--- src/rtl/seg7_scan_reader.sv ---
// Reads a multiplexed 3-digit seven-segment display by watching its segment and strobe lines.
// Each digit must settle, then decode to the same value MATCH times in a row, before it is accepted.
module seg7_scan_reader #(
  parameter int unsigned SETTLE  = 4,
  parameter int unsigned MATCH   = 2,
  parameter int unsigned TIMEOUT = 65535
) (
  input  logic        clk,
  input  logic        rst,
  input  logic [6:0]  seg,
  input  logic [2:0]  dig,
  output logic [11:0] digits,
  output logic [2:0]  dvalid,
  output logic [2:0]  bad,
  output logic        upd,
  output logic        lost
);

  localparam logic [3:0]  SettleW   = 4'(SETTLE);
  localparam logic [2:0]  MatchW    = 3'(MATCH);
  localparam logic [15:0] TimeoutW  = 16'(TIMEOUT);
  localparam logic [15:0] TimeoutM1 = 16'(TIMEOUT - 1);

  typedef enum logic [1:0] {StIdle, StSettle, StSample, StHold} state_e;

  function automatic logic is_onehot(logic [2:0] v);
    return (v != 3'b000) && ((v & (v - 3'd1)) == 3'b000);
  endfunction

  function automatic logic [1:0] strobe_idx(logic [2:0] v);
    if (v[2]) return 2'd2;
    if (v[1]) return 2'd1;
    return 2'd0;
  endfunction

  // Returns {good, code}; anything not in the font is reported as not good.
  function automatic logic [4:0] decode(logic [6:0] s);
    case (s)
      7'h3F: return {1'b1, 4'h0};
      7'h06: return {1'b1, 4'h1};
      7'h5B: return {1'b1, 4'h2};
      7'h4F: return {1'b1, 4'h3};
      7'h66: return {1'b1, 4'h4};
      7'h6D: return {1'b1, 4'h5};
      7'h7D: return {1'b1, 4'h6};
      7'h07: return {1'b1, 4'h7};
      7'h7F: return {1'b1, 4'h8};
      7'h6F: return {1'b1, 4'h9};
      7'h77: return {1'b1, 4'hA};
      7'h7C: return {1'b1, 4'hB};
      7'h58: return {1'b1, 4'hC};
      7'h5E: return {1'b1, 4'hD};
      7'h79: return {1'b1, 4'hE};
      7'h71: return {1'b1, 4'hF};
      default: return 5'b0;
    endcase
  endfunction

  logic [6:0]  seg_meta_q, sseg_q;
  logic [2:0]  dig_meta_q, sdig_q;
  state_e      state_q;
  logic [3:0]  cnt_q;
  logic [2:0]  cap_dig_q;
  logic        samp_vld_q;
  logic [6:0]  samp_seg_q;
  logic [1:0]  samp_idx_q;
  logic        dec_vld_q, dec_good_q;
  logic [3:0]  dec_code_q;
  logic [1:0]  dec_idx_q;
  logic [3:0]  d_q    [3];
  logic [3:0]  cand_q [3];
  logic [2:0]  match_q[3];
  logic [2:0]  dvalid_q, bad_q;
  logic        upd_q, lost_q;
  logic [15:0] idle_q;

  always_ff @(posedge clk) begin
    if (rst) begin
      seg_meta_q <= '0;
      sseg_q     <= '0;
      dig_meta_q <= '0;
      sdig_q     <= '0;
    end else begin
      seg_meta_q <= seg;
      sseg_q     <= seg_meta_q;
      dig_meta_q <= dig;
      sdig_q     <= dig_meta_q;
    end
  end

  always_ff @(posedge clk) begin
    if (rst) begin
      state_q    <= StIdle;
      cnt_q      <= '0;
      cap_dig_q  <= '0;
      samp_vld_q <= 1'b0;
      samp_seg_q <= '0;
      samp_idx_q <= '0;
    end else begin
      samp_vld_q <= 1'b0;
      case (state_q)
        StIdle: begin
          if (is_onehot(sdig_q)) begin
            state_q   <= StSettle;
            cnt_q     <= 4'd1;
            cap_dig_q <= sdig_q;
          end
        end
        StSettle: begin
          // cap_dig_q is one-hot, so any difference also covers zero/multi-hot
          if (sdig_q != cap_dig_q) state_q <= StIdle;
          else if (cnt_q >= SettleW) state_q <= StSample;
          else cnt_q <= cnt_q + 4'd1;
        end
        StSample: begin
          samp_seg_q <= sseg_q;
          samp_idx_q <= strobe_idx(cap_dig_q);
          samp_vld_q <= 1'b1;
          state_q    <= StHold;
        end
        StHold: begin
          if (sdig_q != cap_dig_q) begin
            if (is_onehot(sdig_q)) begin
              state_q   <= StSettle;
              cnt_q     <= 4'd1;
              cap_dig_q <= sdig_q;
            end else begin
              state_q <= StIdle;
            end
          end
        end
        default: state_q <= StIdle;
      endcase
    end
  end

  always_ff @(posedge clk) begin
    if (rst) begin
      dec_vld_q  <= 1'b0;
      dec_good_q <= 1'b0;
      dec_code_q <= '0;
      dec_idx_q  <= '0;
    end else begin
      dec_vld_q                <= samp_vld_q;
      {dec_good_q, dec_code_q} <= decode(samp_seg_q);
      dec_idx_q                <= samp_idx_q;
    end
  end

  logic [3:0] cur_cand, cur_d;
  logic [2:0] cur_match, match_nxt;
  logic       cur_dv, confirm, accept, timeout_hit;

  always_comb begin
    cur_cand  = '0;
    cur_d     = '0;
    cur_match = '0;
    cur_dv    = 1'b0;
    for (int i = 0; i < 3; i++) begin
      if (dec_idx_q == 2'(i)) begin
        cur_cand  = cand_q[i];
        cur_d     = d_q[i];
        cur_match = match_q[i];
        cur_dv    = dvalid_q[i];
      end
    end
    if (dec_code_q == cur_cand) match_nxt = (cur_match >= MatchW) ? cur_match : cur_match + 3'd1;
    else match_nxt = 3'd1;
    confirm     = match_nxt >= MatchW;
    accept      = confirm && (!cur_dv || (cur_d != dec_code_q));
    timeout_hit = (state_q != StSample) && (idle_q == TimeoutM1);
  end

  always_ff @(posedge clk) begin
    if (rst) begin
      for (int i = 0; i < 3; i++) begin
        d_q[i]     <= '0;
        cand_q[i]  <= '0;
        match_q[i] <= '0;
      end
      dvalid_q <= '0;
      bad_q    <= '0;
      upd_q    <= 1'b0;
      lost_q   <= 1'b0;
      idle_q   <= '0;
    end else begin
      upd_q <= 1'b0;
      if (state_q == StSample) begin
        idle_q <= '0;
        lost_q <= 1'b0;
      end else if (idle_q != TimeoutW) begin
        idle_q <= idle_q + 16'd1;
      end
      if (dec_vld_q) begin
        for (int i = 0; i < 3; i++) begin
          if (dec_idx_q == 2'(i)) begin
            if (dec_good_q) begin
              cand_q[i]  <= dec_code_q;
              match_q[i] <= match_nxt;
              if (confirm) bad_q[i] <= 1'b0;
              if (accept) begin
                d_q[i]      <= dec_code_q;
                dvalid_q[i] <= 1'b1;
                upd_q       <= 1'b1;
              end
            end else begin
              bad_q[i]   <= 1'b1;
              match_q[i] <= '0;
            end
          end
        end
      end
      // Scan loss wins over a same-cycle acceptance.
      if (timeout_hit) begin
        lost_q   <= 1'b1;
        dvalid_q <= '0;
        for (int i = 0; i < 3; i++) match_q[i] <= '0;
        if (|dvalid_q) upd_q <= 1'b1;
      end
    end
  end

  assign digits = {d_q[2], d_q[1], d_q[0]};
  assign dvalid = dvalid_q;
  assign bad    = bad_q;
  assign upd    = upd_q;
  assign lost   = lost_q;

endmodule

--- config.mk ---
export PLATFORM = ihp-sg13g2
export DESIGN_NAME = seg7_scan_reader
export DESIGN_NICKNAME = d
export VERILOG_FILES = /design/src/rtl/seg7_scan_reader.sv
export SDC_FILE = /design/constraint.sdc
export NUM_CORES = 1
export LEC_CHECK = 0
export ABC_CLOCK_PERIOD_IN_PS = 4200
export BUFFER_PORTS_ARGS = -buffer_cell sg13g2_buf_1
export CORE_ASPECT_RATIO = 0.7
export CORE_UTILIZATION = 50
export CTS_CLUSTER_DIAMETER = 100
export DETAILED_ROUTE_END_ITERATION = 12
export GPL_TIMING_DRIVEN = 0
export PLACE_DENSITY_LB_ADDON = 0.08
export SYNTH_ARGS = -nofsm -noshare
export SYNTH_HDL_FRONTEND = slang
export SYNTH_SLANG_ARGS = --single-unit
export TNS_END_PERCENT = 100
--- constraint.sdc ---
create_clock -name clk -period 4.2 [get_ports clk]
set_clock_uncertainty 0.05 [all_clocks]
set_input_delay 0.84 -clock clk [delete_from_list [all_inputs] [get_ports clk]]
set_output_delay 0.84 -clock clk [all_outputs]
set_load 0.01 [all_outputs]
==> impl_metrics.yaml, run 1 <==
synthesis:
  synth_comb_area_leader: "simple AND/OR/NAND/NOR gates"
  yosysWarnings: 1
  synthXorXnorAreaFrac_pct: 4.01
  syn_avg_cell_area_um2: 18.0
  synth_area_um2: 9400
  ys_seq_area_share_pct: 54.2
  synthSimpleGateAreaFrac_pct: 22.1
  yosysUniqueCellTypes: 36
  synthCells: 523
  synth_compound_area_share_pct: 8.14
  muxShareOfSynthArea_pct: 6.17
  ys_ff_latch: 104
critical_path:
  rr_worst_depth: 12
  cp_top_family: "buffers and inverters"
  cp-start-kind: "flip-flop"
  path_buf_inv: 5
  required_ps: 4330
  worstReg2RegStart: "dec_idx_q[1]$_SDFF_PP0_"
  r2r-end: "d_q[0][9]$_DFFE_PP_"
  cp_cell_sequence: "buf_16, buf_1, buf_16, buf_1, mux2_1, a22oi_1, xnor2_1, nor2_1, a221oi_1, buf_4, nand2_2, mux2_1"
  end_kind: "flip-flop"
  crit_path_max_fanout: 8
  cp_slowest_cell: "dfrbpq_1"
  reg2reg_setup_slack_ps: 1900
  arrival_ps: 2430
  criticalPathCategory: "flip-flop to flip-flop"
  crit_path_max_incr_delay_ps: 300
  crit_path_start: "dec_idx_q[1]$_SDFF_PP0_"
floorplanning:
  fp.dieArea_um2: 29800
  die_y_um: 150
  num_rows: 29
  n_tap_cell: 0
  core-area_um2: 17900
  die_x_um: 199
  io_pins: 32
  initial_core_util_pct: 52.6
clock_tree:
  clk_latency_ps: 300
  clock_path_buffers: 2
  path_clk_slew_ps: 30
  cts_setup_buffers: 0
  root_buffer: "buf_8"
  cts_hold_buf: 0
  cts_tree: "done"
  numCtsBuffers: 17
  h-tree-depth: 4
  cts_resized: 0
  clock_sinks: 104
power_and_ir_drop:
  cellPowerDensity_nw_per_um2: 201
  ir_drop_mv: 3.43
  leakagePower_nw: 471
final_layout:
  final_cell_mix: "dfrbpq_1, tiehi, buf_1, nor2b_1"
  final_cells: 705
  nets: 711
  antenna-diode-count: 0
  fin_area_um2: 11300
  areaGrowthSynthToFinish_pct: 20.5
  drive_gt1_share_pct: 6.10
worst_hold_path:
  worstHoldStart: "dig_meta_q[2]$_SDFF_PP0_"
  hp-class: "flip-flop to flip-flop"
  whs_endpoint: "sdig_q[2]$_SDFF_PP0_"
  min_path_cells: 1
grt:
  grt_util_all_layers_pct: 7.48
  grt_max_degree: 17
  antenna_found_initial: 0
  grt_pass1_wl_mm: 25.4
  first_global_vias: 4029
  gr-total-overflow: 0
drt:
  ant_nets: 0
  drt_iter0_drc: 208
  drc: 0
  routed_wl_mm: 15.6
  viasPerCell: 5.44
  num_vias: 3837
  wl_per_cell_um: 22.1
  drt_first_pass_iters: 5
place:
  gp_congestion: 0.467
  hpwl_mm: 12.0
  place_inst: 680
  place_area_um2: 10500
  io_buffers: 30
timing:
  post-route-period-util_pct: 54.7
  slew_headroom_pct: 87.6
  drv_fanout: 1
  max_clock_freq_mhz: 435
  fin_crit_ps: 2300
  tightestPinTransition_ps: 311
  setup_viol: 0
  fin_tns_setup_ps: 0
  slew_viol_final: 0
  rsz0062_at_grt: "no"
  final_hold_viol_count: 0
job:
  max_cap_viol_count: 0
outcome:
  violations: "fanout limit"
  status: "complete, but fails checks"
metal layers:
metal / track usage [%] / wire [um] / up-vias
Metal1: - / - / 2087
Metal2: 17.8 / 8110 / 1684
Metal3: 12.5 / 7230 / 66
Metal4: 0.152 / 269 / 0
Metal5: 0 / 0 / -
stage by stage:
stage	utilization [%]	power (mW)	worst slack (ps)	hold WS, ps
after floorplan	-	1.41	2410	196
after global placement	58.0	1.42	2140	198
after detailed placement	58.9	1.43	1860	200
after CTS	63.4	2.29	1920	208
after global routing	63.4	2.34	1790	218
final	63.4	2.28	1900	208
cell families after synthesis:
kind of cell,after synthesis
other,1
xor gates and xnor gates,26
AOI/OAI and AO/OA,79
buffers and inverters,46
DFF,104
muxes,31
and+or+nand+nor,236
cell usage after synthesis:
cell type | number | area, um2
nand4_1 | 7 | 76.2
nand2_2 | 1 | 10.9
nor2_1 | 47 | 341
nor4_1 | 3 | 32.7
xor2_1 | 9 | 131
a22oi_1 | 11 | 119
a221oi_1 | 2 | 29.0
a21o_1 | 5 | 63.5
dfrbpq_1 | 104 | 5090
and2_1 | 15 | 136
o21ai_1 | 28 | 254
inv_1 | 12 | 65.3
buf_1 | 23 | 167
or3_1 | 1 | 12.7
nor2b_1 | 50 | 454
mux2_2 | 10 | 200
nand2b_1 | 9 | 81.6
buf_4 | 3 | 43.5
buf_16 | 3 | 136
nor2b_2 | 1 | 12.7
buf_2 | 1 | 9.07
nor3_1 | 15 | 136
nand2_1 | 47 | 341
and3_1 | 2 | 25.4
inv_2 | 1 | 7.26
nand3_1 | 10 | 90.7
xnor2_1 | 17 | 247
nand2b_2 | 2 | 29.0
and2_2 | 1 | 10.9
tiehi | 1 | 7.26
and4_1 | 2 | 29.0
a21oi_1 | 33 | 299
nand3b_1 | 14 | 178
mux2_1 | 21 | 381
buf_8 | 3 | 70.8
or2_1 | 9 | 81.6
power breakdown:
group / switching, mW / total (mW) / internal (mW)
clock network: 0.288 / 0.864 / 0.576
registers: 0.00494 / 1.36 / 1.36
logic: 0.0320 / 0.0550 / 0.0229
total: 0.325 / 2.28 / 1.96
layout make-up:
class | count | area, um2
Tie cell | 104 | 755
Sequential cell | 104 | 5090
Timing Repair Buffer | 54 | 392
Buffer | 33 | 426
Clock buffer | 17 | 749
Clock inverter | 8 | 43.5
Fill cell | 909 | 6550
Multi-Input combinational cell | 372 | 3800
Inverter | 13 | 72.6
flip-flops by register name, summed over array words and instances (netlist names), 2 cells and up:
name	flops
d_q	12
state_q	2
samp_idx_q	2
dec_code_q	4
sdig_q	3
match_q	9
cap_dig_q	3
dig_meta_q	3
bad	3
cand_q	12
idle_q	16
seg_meta_q	7
sseg_q	7
dec_idx_q	2
cnt_q	4
dvalid	3
samp_seg_q	7
worst max path at each step:
| stage | endpoint | slack, ps | cells past startpoint |
|---|---|---|---|
| 5_1_grt | cand_q[0][11]$_DFFE_PP_ | 1790 | 12 |
| 6_report | d_q[0][9]$_DFFE_PP_ | 1900 | 12 |
| 4_1_cts | d_q[0][11]$_DFFE_PP_ | 1920 | 12 |
| 3_3_place_gp | match_q[0][6]$_SDFFE_PP0P_ | 2140 | 7 |
| 3_5_place_dp | dec_code_q[3]$_SDFF_PP0_ | 1860 | 8 |
| 2_1_floorplan | match_q[0][6]$_SDFFE_PP0P_ | 2410 | 7 |
Power figures use the tool's default switching activity.
==> inputs of run 2 (changes only) <==
Settings changed: ABC_CLOCK_PERIOD_IN_PS 4200 to 2080.
Clock period 4.2 ns to 2.08 ns, I/O delays scaled along.
==> impl_metrics.yaml, run 2 (synthesis gave the netlist of run 1 again) <==
worst_hold_path:
  worstHoldStart: "dig_meta_q[2]$_SDFF_PP0_"
  hp-class: "flip-flop to flip-flop"
final_layout:
  areaGrowthSynthToFinish_pct: 20.8
  fin_area_um2: 11400
  top_regs: "idle_q x16, cand_q x12, d_q x12"
  antenna-diode-count: 0
  final_cells: 706
  drive_gt1_share_pct: 6.80
  final_common_cell: "tiehi"
  nets: 712
  largest_reg_flops: 16
  final_cell_mix: "tiehi, dfrbpq_1, buf_1, nor2b_1"
  regMostFlops: "idle_q"
grt:
  grt_util_all_layers_pct: 7.48
  gr-total-overflow: 0
  first_global_vias: 4029
  antenna_found_initial: 0
  grt_pass1_wl_mm: 25.4
  grt_max_degree: 17
clock_tree:
  cts_tree: "done"
  path_clk_slew_ps: 30
  clk_latency_ps: 300
  numCtsBuffers: 17
  h-tree-depth: 4
  cts_hold_buf: 0
  clock_sinks: 104
  clock_path_buffers: 2
  root_buffer: "buf_8"
timing:
  tightestPinTransition_ps: 330
  fin_crit_ps: 1950
  final_hold_viol_count: 0
  max_clock_freq_mhz: 513
  slew_headroom_pct: 86.8
  fin_ws_ps: 131
  setup_viol: 0
  post-route-period-util_pct: 93.7
  rsz0062_at_grt: "no"
  slew_viol_final: 0
  drv_fanout: 1
critical_path:
  path_buf_inv: 5
  cp_cell_sequence: "buf_16, buf_4, mux2_1, mux2_1, xnor2_1, nand4_1, buf_4, a221oi_1, buf_4, nand2_2, buf_1, a21oi_1"
  rr_worst_depth: 12
  cp_slowest_cell: "dfrbpq_2"
  crit_path_start: "dec_idx_q[1]$_SDFF_PP0_"
  crit_path_max_fanout: 8
  end_kind: "flip-flop"
  crit_path_end: "dvalid[2]$_SDFFE_PP0P_"
  criticalPathCategory: "flip-flop to flip-flop"
  cp_top_family: "buffers and inverters"
  arrival_ps: 2070
  cpMostUsedCell: "buf_4"
  r2r-end: "dvalid[2]$_SDFFE_PP0P_"
  worstReg2RegStart: "dec_idx_q[1]$_SDFF_PP0_"
  crit_path_max_incr_delay_ps: 250
  required_ps: 2210
  reg2reg_setup_slack_ps: 130
  cp-start-kind: "flip-flop"
  path_depth: 12
drt:
  drt_iter0_drc: 254
  ant_nets: 0
  routed_wl_mm: 15.6
  wl_per_cell_um: 22.1
  num_vias: 3856
  drt-metal2-wl_mm: 8.06
  drc: 0
  drt_first_pass_iters: 5
  route.metal3.wl_mm: 7.21
  route.metal4.wl_um: 310
  viasPerCell: 5.46
job:
  max_cap_viol_count: 0
place:
  place_area_um2: 10500
  place_inst: 680
  gp_congestion: 0.467
  io_buffers: 30
  pre_cts_ws_ps: -174
  hpwl_mm: 12.0
power_and_ir_drop:
  leakagePower_nw: 470
  ir_drop_mv: 6.91
  cellPowerDensity_nw_per_um2: 405
floorplanning:
  die_x_um: 199
  io_pins: 32
  initial_core_util_pct: 52.6
  core-area_um2: 17900
  num_rows: 29
  fp.dieArea_um2: 29800
  die_y_um: 150
  n_tap_cell: 0
outcome:
  violations: "fanout limit"
  status: "complete, but fails checks"
-- run 2: cell count changes in the layout (fill, tap and decap cells not counted) --
cell	before	now
buf_1	77	74
buf_2	1	4
buf_4	3	4
dfrbpq_1	104	103
dfrbpq_2	0	1
-- run 2: how the worst min path moves through the flow --
stage / end / cells past startpoint
3_5_place_dp: sseg_q[0]$_SDFF_PP0_ / 1
5_1_grt: dig_meta_q[0]$_SDFF_PP0_ / 2
6_report: sdig_q[2]$_SDFF_PP0_ / 1
3_3_place_gp: sseg_q[5]$_SDFF_PP0_ / 1
2_1_floorplan: dec_vld_q$_SDFF_PP0_ / 1
4_1_cts: seg_meta_q[1]$_SDFF_PP0_ / 2
-- run 2: layout make-up --
class | instances | area, um2
tie | 104 | 755
inverter | 13 | 72.6
multi-input combinational | 372 | 3800
fill | 909 | 6530
clock buffer | 17 | 749
sequential | 104 | 5100
buffer | 33 | 426
timing repair buffer | 55 | 412
clock inverter | 8 | 43.5
-- run 2: what timing repair did --
item / in CTS / in global routing
resized for setup: 3 / 3
endpoints found under the setup margin: 20 / 19
cloned: 0 / 0
setup buffers: 0 / 1
-- run 2: report_power, final --
group	internal, mW	switching [mW]
Sequential	2.74	0.00993
Combinational	0.0463	0.0646
Clock	1.16	0.580
Total	3.95	0.654
-- run 2: routing by layer --
layer | track usage (%) | share of wire [%] | up-vias
Metal5 | 0 | 0 | -
Metal4 | 0.152 | 2.0 | 0
Metal2 | 17.8 | 52 | 1689
Metal1 | - | - | 2088
Metal3 | 12.5 | 46 | 79
-- run 2: metrics by stage --
step | hold slack (ps) | setup TNS (ps) | util [%] | power [mW]
after floorplan | 196 | 0 | - | 2.85
after global placement | 198 | 0 | 58.0 | 2.87
after detailed placement | 200 | -2410 | 58.9 | 2.88
after CTS | 194 | 0 | 63.4 | 4.63
after global routing | 180 | 0 | 63.5 | 4.73
final | 208 | 0 | 63.5 | 4.60
==> inputs of run 3 (changes only) <==
==> constraint.sdc (replaced) <==
create_clock -name clk -period 2.08 [get_ports clk]
set_clock_uncertainty 0.05 [all_clocks]
set_input_delay 0.104 -clock clk [delete_from_list [all_inputs] [get_ports clk]]
set_output_delay 0.104 -clock clk [all_outputs]
set_load 0.01 [all_outputs]
==> impl_metrics.yaml, run 3 (synthesis gave the netlist of run 1 again) <==
outcome:
  status: "complete, but fails checks"
  violations: "fanout limit"
critical_path:
  path_depth: 12
  cp_top_family: "buffers and inverters"
  arrival_ps: 2080
  worstReg2RegStart: "dec_idx_q[1]$_SDFF_PP0_"
  required_ps: 2210
  path_buf_inv: 5
  crit_path_max_fanout: 8
  rr_worst_depth: 12
  cp_slowest_cell: "dfrbpq_2"
  end_kind: "flip-flop"
  criticalPathCategory: "flip-flop to flip-flop"
  cp-start-kind: "flip-flop"
  cpMostUsedCell: "buf_4"
  crit_path_start: "dec_idx_q[1]$_SDFF_PP0_"
  crit_path_max_incr_delay_ps: 250
  cp_cell_sequence: "buf_16, buf_4, mux2_1, mux2_1, xnor2_1, nand4_1, buf_4, a221oi_1, buf_4, nand2_2, buf_1, a21oi_1"
timing:
  final_hold_viol_count: 0
  post-route-period-util_pct: 94.0
  tightestPinTransition_ps: 311
  rsz0062_at_grt: "no"
  slew_viol_final: 0
  drv_fanout: 1
  slew_headroom_pct: 87.6
  max_clock_freq_mhz: 511
  fin_crit_ps: 1960
  setup_viol: 0
  whs_ps: 205
grt:
  grt_max_degree: 17
  antenna_found_initial: 0
  grt_util_all_layers_pct: 7.54
  first_global_vias: 4077
  grt_pass1_wl_mm: 25.6
  gr-total-overflow: 0
final_layout:
  antenna-diode-count: 0
  fill_cells: 896
  top_regs: "idle_q x16, cand_q x12, d_q x12"
  final_cell_mix: "tiehi, dfrbpq_1, buf_1, nor2b_1"
  final_common_cell: "tiehi"
  fin_area_um2: 11500
  final_cells: 716
  nets: 722
  drive_gt1_share_pct: 6.70
  regMostFlops: "idle_q"
  areaGrowthSynthToFinish_pct: 22.5
  final_util_pct: 64.4
  largest_reg_flops: 16
worst_hold_path:
  worstHoldStart: "rst"
  hp-class: "input pin to flip-flop"
  min_path_cells: 4
clock_tree:
  numCtsBuffers: 17
  path_clk_slew_ps: 30
  h-tree-depth: 4
  cts_tree: "done"
  clk_latency_ps: 300
  clock_path_buffers: 2
  clock_sinks: 104
  root_buffer: "buf_8"
floorplanning:
  n_tap_cell: 0
  num_rows: 29
  core-area_um2: 17900
  die_y_um: 150
  die_x_um: 199
  fp.dieArea_um2: 29800
  io_pins: 32
  initial_core_util_pct: 52.6
place:
  place_area_um2: 10500
  hpwl_mm: 12.0
  io_buffers: 30
  gp_congestion: 0.467
  place_inst: 680
power_and_ir_drop:
  leakagePower_nw: 464
  ir_drop_mv: 6.91
  cellPowerDensity_nw_per_um2: 400
job:
  max_cap_viol_count: 0
drt:
  drc: 0
  ant_nets: 0
  wl_per_cell_um: 21.9
  viasPerCell: 5.41
  drt_iter0_drc: 213
  drt_first_pass_iters: 5
  num_vias: 3877
  routed_wl_mm: 15.7
-- run 3: cell count changes in the layout (fill, tap and decap cells not counted), sizes merged --
cell	previous run	this run
dlygate4sd3	0	10
-- run 3: path summary, 6_finish.rpt --
path / to / slack (ps)
worst max register to register: dvalid[2]$_SDFFE_PP0P_ / 120
worst max-delay path: dvalid[2]$_SDFFE_PP0P_ / 120
worst min-delay path: idle_q[9]$_SDFFE_PP0P_ / 210
worst min register to register: sdig_q[2]$_SDFF_PP0_ / 210
-- run 3: final cells by class --
| type | count | area (um2) | share of cell area (%) |
|---|---|---|---|
| Inverter | 13 | 72.6 | 0.630 |
| Clock buffer | 17 | 749 | 6.50 |
| Multi-Input combinational cell | 372 | 3800 | 33.0 |
| Buffer | 33 | 426 | 3.70 |
| Sequential cell | 104 | 5100 | 44.2 |
| Tie cell | 104 | 755 | 6.55 |
| Clock inverter | 8 | 43.5 | 0.378 |
| Timing Repair Buffer | 65 | 575 | 4.99 |
-- run 3: worst reg2reg max path, delay by kind of cell (launching register included) --
family | cells | stage delay, ps
buffers and inverters | 5 | 640
AND/OR/NAND/NOR | 2 | 340
multiplexers | 2 | 290
flip-flops | 1 | 250
AO/OA/AOI/OAI | 2 | 170
XOR/XNOR | 1 | 90
-- run 3: what timing repair did --
item | 4_1_cts | 5_1_grt
gates resized for setup | 3 | 3
endpoints found under the setup margin | 20 | 19
hold buffers | 10 | 0
setup buffers | 0 | 1
hold endpoints to repair | 10 | 0
-- run 3: through the flow --
stage / total power [mW] / setup WS (ps) / setup TNS, ps
after floorplan: 2.85 / 557 / 0
after global placement: 2.87 / 229 / 0
final: 4.61 / 125 / 0
after CTS: 4.64 / 3.24 / 0
after detailed placement: 2.88 / -174 / -2410
after global routing: 4.74 / 7.08 / 0
-- run 3: per-layer routing --
metal   global-route usage [%]  up-vias  wire, um
Metal1                       -     2107         -
Metal2                    18.0     1702      8160
Metal3                    12.6       68      7240
Metal4                   0.152        0       276
Metal5                       0        -         0
-- run 3: where the power goes --
part / switching [mW] / total (mW) / internal [mW]
registers: 0.00993 / 2.75 / 2.74
clock network: 0.580 / 1.74 / 1.16
logic: 0.0659 / 0.122 / 0.0563
total: 0.656 / 4.61 / 3.96
